<file path="src/rtl/zx_spi_frame_rx.sv">
// SPI slave frame receiver: synchronises the MCU SPI lines and commits whole frames
// into the keyboard/mouse/Kempston/config registers. Optional macro: ZX_SPI_FRAME_PARITY_EN.
module zx_spi_frame_rx #(
    parameter int unsigned KBD_BITS    = 40,
    parameter int unsigned MOUSE_BITS  = 24,
    parameter int unsigned KMPST_BITS  = 8,
    parameter int unsigned CFG_BITS    = 8,
    parameter int unsigned SYNC_STAGES = 2
) (
    input  logic                  CLK14M,
    input  logic                  RESET,
    input  logic                  SPI_SCK,
    input  logic                  SPI_NSS,
    input  logic                  SPI_MOSI,
    input  logic [1:0]            SPI_A,
    output logic [KBD_BITS-1:0]   KBD_MATRIX,
    output logic [MOUSE_BITS-1:0] MOUSE_DATA,
    output logic [KMPST_BITS-1:0] KMPST_DATA,
    output logic [CFG_BITS-1:0]   CONFIG,
    output logic                  FRAME_STB,
    output logic                  FRAME_ERR,
    output logic [1:0]            FRAME_ADR
);

`ifdef ZX_SPI_FRAME_PARITY_EN
    localparam int unsigned PAR = 1;
`else
    localparam int unsigned PAR = 0;
`endif
    localparam int unsigned SHIFT_W = KBD_BITS + PAR;
    localparam int unsigned CNT_W   = 6;

    localparam logic [1:0] ST_IDLE  = 2'd0;
    localparam logic [1:0] ST_SHIFT = 2'd1;
    localparam logic [1:0] ST_CHECK = 2'd2;

    localparam logic [1:0] ADR_CFG   = 2'b00;
    localparam logic [1:0] ADR_MOUSE = 2'b01;
    localparam logic [1:0] ADR_KMPST = 2'b10;
    localparam logic [1:0] ADR_KBD   = 2'b11;

    logic [SYNC_STAGES-1:0] sck_sync, nss_sync, mosi_sync, a0_sync, a1_sync;
    logic                   sck_d;
    logic                   sck_s, nss_s, mosi_s, sck_rise;
    logic [1:0]             a_s;

    logic [1:0]             state_q, state_d;
    logic                   armed_q, armed_d;
    logic [CNT_W-1:0]       cnt_q, cnt_d;
    logic [SHIFT_W-1:0]     shift_q, shift_d;
    logic [1:0]             adr_q, adr_d;

    logic [KBD_BITS-1:0]    kbd_d;
    logic [MOUSE_BITS-1:0]  mouse_d;
    logic [KMPST_BITS-1:0]  kmpst_d;
    logic [CFG_BITS-1:0]    cfg_d;
    logic                   stb_d, err_d;
    logic [1:0]             frame_adr_d;
    logic                   len_ok, parity_ok;

    assign sck_s    = sck_sync[SYNC_STAGES-1];
    assign nss_s    = nss_sync[SYNC_STAGES-1];
    assign mosi_s   = mosi_sync[SYNC_STAGES-1];
    assign a_s      = {a1_sync[SYNC_STAGES-1], a0_sync[SYNC_STAGES-1]};
    assign sck_rise = sck_s & ~sck_d;

    // Input synchronisers and SCK edge history
    always_ff @(posedge CLK14M) begin
        if (RESET) begin
            sck_sync  <= '0;
            nss_sync  <= '0;
            mosi_sync <= '0;
            a0_sync   <= '0;
            a1_sync   <= '0;
            sck_d     <= 1'b0;
        end else begin
            sck_sync  <= {sck_sync[SYNC_STAGES-2:0], SPI_SCK};
            nss_sync  <= {nss_sync[SYNC_STAGES-2:0], SPI_NSS};
            mosi_sync <= {mosi_sync[SYNC_STAGES-2:0], SPI_MOSI};
            a0_sync   <= {a0_sync[SYNC_STAGES-2:0], SPI_A[0]};
            a1_sync   <= {a1_sync[SYNC_STAGES-2:0], SPI_A[1]};
            sck_d     <= sck_s;
        end
    end

    // Frame length check against the target latched at frame start
    always_comb begin
        len_ok = 1'b0;
        case (adr_q)
            ADR_CFG:   len_ok = (cnt_q == CNT_W'(CFG_BITS + PAR));
            ADR_MOUSE: len_ok = (cnt_q == CNT_W'(MOUSE_BITS + PAR));
            ADR_KMPST: len_ok = (cnt_q == CNT_W'(KMPST_BITS + PAR));
            default:   len_ok = (cnt_q == CNT_W'(KBD_BITS + PAR));
        endcase
    end

`ifdef ZX_SPI_FRAME_PARITY_EN
    // Odd parity over data plus trailing parity bit
    always_comb begin
        parity_ok = 1'b0;
        case (adr_q)
            ADR_CFG:   parity_ok = ^shift_q[CFG_BITS:0];
            ADR_MOUSE: parity_ok = ^shift_q[MOUSE_BITS:0];
            ADR_KMPST: parity_ok = ^shift_q[KMPST_BITS:0];
            default:   parity_ok = ^shift_q[KBD_BITS:0];
        endcase
    end
`else
    assign parity_ok = 1'b1;
`endif

    // Next-state and output logic
    always_comb begin
        state_d     = state_q;
        armed_d     = armed_q | nss_s;
        cnt_d       = cnt_q;
        shift_d     = shift_q;
        adr_d       = adr_q;
        kbd_d       = KBD_MATRIX;
        mouse_d     = MOUSE_DATA;
        kmpst_d     = KMPST_DATA;
        cfg_d       = CONFIG;
        stb_d       = 1'b0;
        err_d       = 1'b0;
        frame_adr_d = FRAME_ADR;

        case (state_q)
            ST_IDLE: begin
                if (armed_q && !nss_s) begin
                    adr_d   = a_s;
                    cnt_d   = '0;
                    shift_d = '0;
                    state_d = ST_SHIFT;
                end
            end
            ST_SHIFT: begin
                // NSS release wins over a coincident SCK edge
                if (nss_s) begin
                    state_d = ST_CHECK;
                end else if (sck_rise) begin
                    shift_d = {shift_q[SHIFT_W-2:0], mosi_s};
                    if (cnt_q != '1) begin
                        cnt_d = cnt_q + CNT_W'(1);
                    end
                end
            end
            ST_CHECK: begin
                frame_adr_d = adr_q;
                state_d     = ST_IDLE;
                if (len_ok && parity_ok) begin
                    stb_d = 1'b1;
                    case (adr_q)
                        ADR_CFG:   cfg_d   = shift_q[CFG_BITS-1+PAR:PAR];
                        ADR_MOUSE: mouse_d = shift_q[MOUSE_BITS-1+PAR:PAR];
                        ADR_KMPST: kmpst_d = shift_q[KMPST_BITS-1+PAR:PAR];
                        default:   kbd_d   = ~shift_q[KBD_BITS-1+PAR:PAR];
                    endcase
                end else begin
                    err_d = 1'b1;
                end
            end
            default: state_d = ST_IDLE;
        endcase
    end

    // State and output registers
    always_ff @(posedge CLK14M) begin
        if (RESET) begin
            state_q    <= ST_IDLE;
            armed_q    <= 1'b0;
            cnt_q      <= '0;
            shift_q    <= '0;
            adr_q      <= '0;
            KBD_MATRIX <= '0;
            MOUSE_DATA <= '0;
            KMPST_DATA <= '0;
            CONFIG     <= '0;
            FRAME_STB  <= 1'b0;
            FRAME_ERR  <= 1'b0;
            FRAME_ADR  <= '0;
        end else begin
            state_q    <= state_d;
            armed_q    <= armed_d;
            cnt_q      <= cnt_d;
            shift_q    <= shift_d;
            adr_q      <= adr_d;
            KBD_MATRIX <= kbd_d;
            MOUSE_DATA <= mouse_d;
            KMPST_DATA <= kmpst_d;
            CONFIG     <= cfg_d;
            FRAME_STB  <= stb_d;
            FRAME_ERR  <= err_d;
            FRAME_ADR  <= frame_adr_d;
        end
    end

endmodule
</file>
<file path="config.mk">
export PLATFORM = asap7
export DESIGN_NAME = zx_spi_frame_rx
export DESIGN_NICKNAME = d
export VERILOG_FILES = /design/src/rtl/zx_spi_frame_rx.sv
export SDC_FILE = /design/constraint.sdc
export NUM_CORES = 1
export LEC_CHECK = 0
export BUFFER_PORTS_ARGS = -buffer_cell BUFx2_ASAP7_75t_R
export CORE_ASPECT_RATIO = 0.75
export CORE_UTILIZATION = 50
export CORNER = TC
export CTS_CLUSTER_SIZE = 14
export DETAILED_ROUTE_END_ITERATION = 7
export GPL_TIMING_DRIVEN = 0
export MAX_ROUTING_LAYER = M5
export PLACE_DENSITY = 0.84
export SLEW_MARGIN = 20
export SYNTH_ARGS = -nofsm -noshare
export SYNTH_HDL_FRONTEND = slang
export SYNTH_SLANG_ARGS = --single-unit
</file>
<file path="constraint.sdc">
# times in ps, capacitances in fF
create_clock -name CLK14M -period 280 [get_ports CLK14M]
set_input_delay 28 -clock CLK14M [delete_from_list [all_inputs] [get_ports CLK14M]]
set_output_delay 28 -clock CLK14M [all_outputs]
set_load 5 [all_outputs]
</file>
==> results of run 1 <==
==> final timing paths <==
| check | start | cells past startpoint | to |
|---|---|---|---|
| setup / recovery | state_q[0] | 7 | MOUSE_DATA[22] |
| hold / removal | SPI_NSS | 5 | nss_sync[0] |
| setup reg to reg | state_q[0] | 7 | MOUSE_DATA[22] |
| hold reg to reg | mosi_sync[0] | 1 | mosi_sync[1] |
==> sequential cells by signal (all words and copies together) (netlist names), 2 cells and up <==
name / flops
KMPST_DATA: 8
a1_sync: 2
nss_sync: 2
cnt_q: 6
FRAME_ADR: 2
a0_sync: 2
mosi_sync: 2
sck_sync: 2
shift_q: 40
CONFIG: 8
adr_q: 2
MOUSE_DATA: 24
state_q: 2
KBD_MATRIX: 40
==> routing by layer <==
metal / up-vias / global-route usage / routed length (um)
M6: 0 / - / 0
M2: 3157 / 0.219 / 668
M1: 2325 / - / -
M4: 71 / 0.0361 / 192
M3: 408 / 0.171 / 761
M5: 0 / 0.0203 / 37
M7: - / - / 0
==> cell type report <==
cell class                      instances  area, um2  share of cell area
Buffer                                 43       4.40              0.0430
Clock buffer                           26       5.70              0.0557
Clock inverter                          6      0.758             0.00740
Sequential cell                       146       42.6               0.416
Inverter                              130       5.74              0.0561
Tap cell                               82       2.39              0.0233
Timing Repair Buffer                  117       8.75              0.0854
Multi-Input combinational cell        315       32.1               0.313
==> cells by family after synthesis <==
group | after synthesis | share of synthesized area
AOI/OAI and AO/OA | 153 | 0.209
buffers and inverters | 175 | 0.111
DFF | 146 | 0.508
and+or+nand+nor | 162 | 0.172
==> cells in the mapped netlist, types with 5 or more instances <==
library cell | instances | area share
DFFHQNx1 | 146 | 0.51
INVx1 | 129 | 0.067
NAND2x1 | 115 | 0.12
OA211x2 | 115 | 0.16
BUFx2 | 39 | 0.034
OA21x2 | 22 | 0.027
NOR2x1 | 13 | 0.014
AND2x2 | 9 | 0.0094
AND3x1 | 7 | 0.0073
AO21x1 | 7 | 0.0073
OR4x1 | 5 | 0.0061
==> worst register-to-register path, stage delays in order, from the launching register on <==
cell	delay [ps]
DFFHQNx1	54
BUFx6f	21
INVx4	6
OR5x1	49
OR5x1	63
BUFx6f	35
BUFx12f	22
OA211x2	32
==> cell usage in the layout, fill, tap and decap left out, types with 4 or more instances in the layout <==
master	Yosys	routed
DFFHQNx1	146	146
BUFx2	39	134
INVx1	129	128
OA211x2	115	115
NAND2x1	115	114
OA21x2	22	22
BUFx10	0	17
BUFx3	2	13
BUFx6f	3	12
NOR2x1	13	12
AND2x2	9	9
AND3x1	7	7
AO21x1	7	7
OR4x1	5	5
BUFx24	0	4
==> power by group <==
group	internal (mW)	switching [mW]
Clock	0.437	0.250
Sequential	0.640	0.0123
Combinational	0.0328	0.0390
==> what timing repair did <==
item,4_1_cts,5_1_grt
hold buffers,17,0
cloned,4,1
hold endpoints to repair,7,0
pin swaps,11,10
setup buffers,6,0
endpoints found under the setup margin,98,102
resized for setup,27,9
==> metrics by stage <==
step | area [um2] | std cells | power [mW] | util
after floorplan | 83.9 | 636 | 0.724 | -
after global placement | 92.8 | 807 | 0.734 | 0.562
after detailed placement | 92.8 | 807 | 0.736 | 0.562
after CTS | 102 | 865 | 1.41 | 0.619
after global routing | 102 | 865 | 1.44 | 0.621
final | 102 | 865 | 1.41 | 0.621
==> qor.yml, run 1 <==
finish:
  n_fill_cell: 784
  area_delta_synth_final_pct: 22.3
  fin_nets: 777
  drive_above_1_share: 0.441
  diodes: 0
floorplanning:
  rows: 41
  core_region_area_um2: 165
  start_util: 0.508
  die_area_um2: 224
  fp.dieH_um: 13.2
  fp.dieW_um: 16.9
  num_io_pins: 91
timing:
  finalMaxSlewViolations: 0
  worst_slew_pin_slew_ps: 62.5
  min_period_over_period: 1.03
  finalSetupViolCount: 29
  hold_viol: 0
  fin_skew_ps: 5.97
  fmax_ghz: 3.46
  min_period_ps: 289
  relSlewSlack: 0.805
  fin_ws_ps: -9.07
  holdWs_ps: 13.4
  rsz0062_at_grt: "yes"
  setup_tns_ps: -188
hold_path:
  hold_class: "in2reg"
critical_path:
  cpPeakStageDelay_ps: 63
  critPathKind: "reg2reg"
  crit_chain: "BUFx6f, INVx4, OR5x1, OR5x1, BUFx6f, BUFx12f, OA211x2"
  end_kind: "flop"
  critPathMaxFanout: 10
  cp.arrival_ps: 365
  cp.required_ps: 356
  cpMaxStageDelayCell: "OR5x1"
  worst-path-buf-inv: 4
  start_kind: "flop"
  ff2ff_setup_slack_ps: -9
  crit_family: "simple AND/OR/NAND/NOR gates"
place:
  hpwl_um: 1180
  gp_congestion: 0.623
  port_buffers: 89
  place_worst_setup_slack_ps: -25.4
clock_network:
  clockRootBuffer: "BUFx4"
  worstSkewPairLatency_ps: 85
  h-tree-depth: 4
  numCtsBuffers: 17
  cts_tree: "done"
  clockBufferDepth: 2
  clk_pin_slew_worst_paths_ps: 15
  cts_sinks: 146
route:
  finalWirelength_um: 1660
  wire_per_inst_um: 1.92
  drcViolationCount: 0
  routed_via_density: 6.89
  drt-initial-drc-count: 156
  firstDrtPassIters: 5
  antenna_left: 0
  vias: 5961
synth:
  syn-num-nets: 643
  synthFlopType: "DFFHQNx1"
  syn_inst: 636
  synthArstFlopShare: 0
  syn_area_per_cell_um2: 0.132
  synth_seq_area_share: 0.508
  ys_seq_elements: 146
  yosys_warnings: 1
  ys_types: 26
  synth_area_um2: 83.7
global_route:
  grt_pass1_wl_um: 2630
  grt.overflow.total: 0
  grt_pass1_vias: 5501
  grt_max_degree: 17
  track_usage: 0.118
pwr:
  peakVddDrop_uv: 6400
  leakage_nw: 109
  powerDensity_mw_per_mm2: 13800
outcome:
  run_status: "finished, violations left"
  violations: "negative setup slack"
run:
  maxCapViolations: 0
Power figures use the tool's default switching activity.
==> inputs of run 2 (changes only) <==
Settings changed: SKIP_CTS_REPAIR_TIMING set to 1.
==> qor.yml, run 2 (synthesized netlist as in run 1, its figures left out) <==
timing:
  fin_skew_ps: 5.37  # was 5.97 ps
  fmax_ghz: 3.32  # was 3.46 GHz
  min_period_ps: 301  # was 289 ps
  fin_ws_ps: -20.8  # was -9.07 ps
  relSlewSlack: 0.799  # was 0.805
  hold_viol: 0  # unchanged
  finalSetupViolCount: 69  # was 29
  worst_slew_pin_slew_ps: 64.3  # was 62.5 ps
  holdWs_ps: 13.6  # was 13.4 ps
  finalMaxSlewViolations: 0  # unchanged
  rsz0062_at_grt: "yes"  # unchanged
  min_period_over_period: 1.07  # was 1.03
finish:
  largest_registers: "KBD_MATRIX x40, shift_q x40, MOUSE_DATA x24"  # unchanged
  diodes: 0  # unchanged
  layout.area.seq_um2: 42.6  # about the same
  area_delta_synth_final_pct: 27.5  # was 22.3%
  layout_commonest_cell: "DFFHQNx1"  # unchanged
  final_cell_mix: "145 x DFFHQNx1, 129 x INVx1, 128 x BUFx2"  # was 146 x DFFHQNx1, 134 x BUFx2, 128 x INVx1
  drive_above_1_share: 0.466  # was 0.441
  multi_input_area_um2: 32.8  # was 32.1 um2
  fin_nets: 792  # was 777
  n_fill_cell: 740  # was 784
global_route:
  track_usage: 0.114  # was 0.118
  grt_pass1_wl_um: 2540  # was 2630 um
  grt_max_degree: 17  # unchanged
  grt.overflow.total: 0  # unchanged
  grt_pass1_vias: 5325  # was 5501
clock_network:
  numCtsBuffers: 17  # unchanged
  worstSkewPairLatency_ps: 84  # was 85 ps
  cts_tree: "done"  # unchanged
  cts_sinks: 146  # unchanged
  clockBufferDepth: 2  # unchanged
  h-tree-depth: 4  # unchanged
  clockRootBuffer: "BUFx4"  # unchanged
  clk_pin_slew_worst_paths_ps: 15  # about the same
place:
  gp_congestion: 0.623  # unchanged
  port_buffers: 89  # unchanged
  hpwl_um: 1180  # unchanged
critical_path:
  cp.arrival_ps: 377  # was 365 ps
  critPathKind: "reg2reg"  # unchanged
  cp.required_ps: 356  # about the same
  worstSetupStartpoint: "state_q[0]"  # unchanged
  start_kind: "flop"  # unchanged
  end_kind: "flop"  # unchanged
  critPathMaxFanout: 10  # unchanged
  r2r-start: "state_q[0]"  # unchanged
route:
  route.m4.wl_um: 186  # was 192 um
  wire_per_inst_um: 1.95  # was 1.92 um
  firstDrtPassIters: 4  # was 5
  m2Wirelength_um: 682  # was 668 um
  antenna_left: 0  # unchanged
  finalWirelength_um: 1710  # was 1660 um
  drcViolationCount: 0  # unchanged
  wl_m3_um: 806  # was 761 um
  dr.max_layer_used: "M5"  # unchanged
  vias: 6041  # was 5961
  routed_via_density: 6.86  # was 6.89
  drt-initial-drc-count: 145  # was 156
floorplanning:
  fp.dieH_um: 13.2  # unchanged
  num_io_pins: 91  # unchanged
  start_util: 0.508  # unchanged
  core_region_area_um2: 165  # unchanged
  fp.dieW_um: 16.9  # unchanged
  die_area_um2: 224  # unchanged
  rows: 41  # unchanged
hold_path:
  hold_class: "in2reg"  # unchanged
  hp-start: "SPI_NSS"  # unchanged
pwr:
  peakVddDrop_uv: 6470  # was 6400 uV
  p_total_mw: 1.41  # about the same
  powerDensity_mw_per_mm2: 13200  # was 13800 mW/mm2
  leakage_nw: 122  # was 109 nW
outcome:
  violations: "negative setup slack"  # unchanged
  run_status: "finished, violations left"  # unchanged
run:
  maxCapViolations: 0  # unchanged
==> run 2: changes by cell type in the layout (fill, tap and decap cells not counted) <==
cell | before | now
DFFHQNx1 | 146 | 145
BUFx3 | 13 | 20
BUFx2 | 134 | 128
INVx1 | 128 | 129
INVx2 | 1 | 0
BUFx6f | 12 | 14
NAND2x2 | 1 | 13
BUFx12f | 2 | 14
NAND2x1 | 114 | 102
DFFHQNx2 | 0 | 1
==> run 2: path summary, 6_finish.rpt <==
kind	slack, ps	cells past startpoint	endpoint
max	-21	7	MOUSE_DATA[22]
min	14	5	nss_sync[0]
max reg2reg	-21	7	MOUSE_DATA[22]
min reg2reg	44	1	mosi_sync[1]
==> run 2: cell type report <==
class                   instances  area share
inverters                     130      0.0537
clock inverters                 6     0.00710
multi-input cells             315       0.307
well taps                      82      0.0224
repair buffers                131       0.107
flip-flops and latches        146       0.399
clock buffers                  26      0.0534
plain buffers                  44      0.0500
==> run 2: power by group <==
| group | switching (mW) | internal (mW) |
|---|---|---|
| Sequential | 0.0123 | 0.640 |
| Clock | 0.250 | 0.437 |
| Combinational | 0.0395 | 0.0338 |
==> run 2: routing by layer <==
metal,track usage,up-vias
M2,0.212,3218
M7,-,-
M6,-,0
M3,0.162,405
M5,0.0203,0
M4,0.0370,63
M1,-,2355
==> run 2: stage by stage <==
step | instances | area (um2) | utilization | setup WS (ps) | TNS [ps]
after floorplan | 636 | 83.9 | - | -1.36 | -26.9
after global placement | 807 | 92.8 | 0.562 | -21.1 | -1321
after detailed placement | 807 | 92.8 | 0.562 | -25.4 | -1663
after CTS | 839 | 99.3 | 0.602 | -30.0 | -2009
after global routing | 880 | 107 | 0.647 | -25.5 | -1436
final | 880 | 107 | 0.647 | -20.8 | -1068
==> run 2: worst max-delay path: stages (launching register included) <==
cell and delay [ps]:
DFFHQNx1 54, BUFx6f 22, INVx4 7, OR5x1 54
OR5x1 66, BUFx6f 33, BUFx6f 23, OA211x2 32
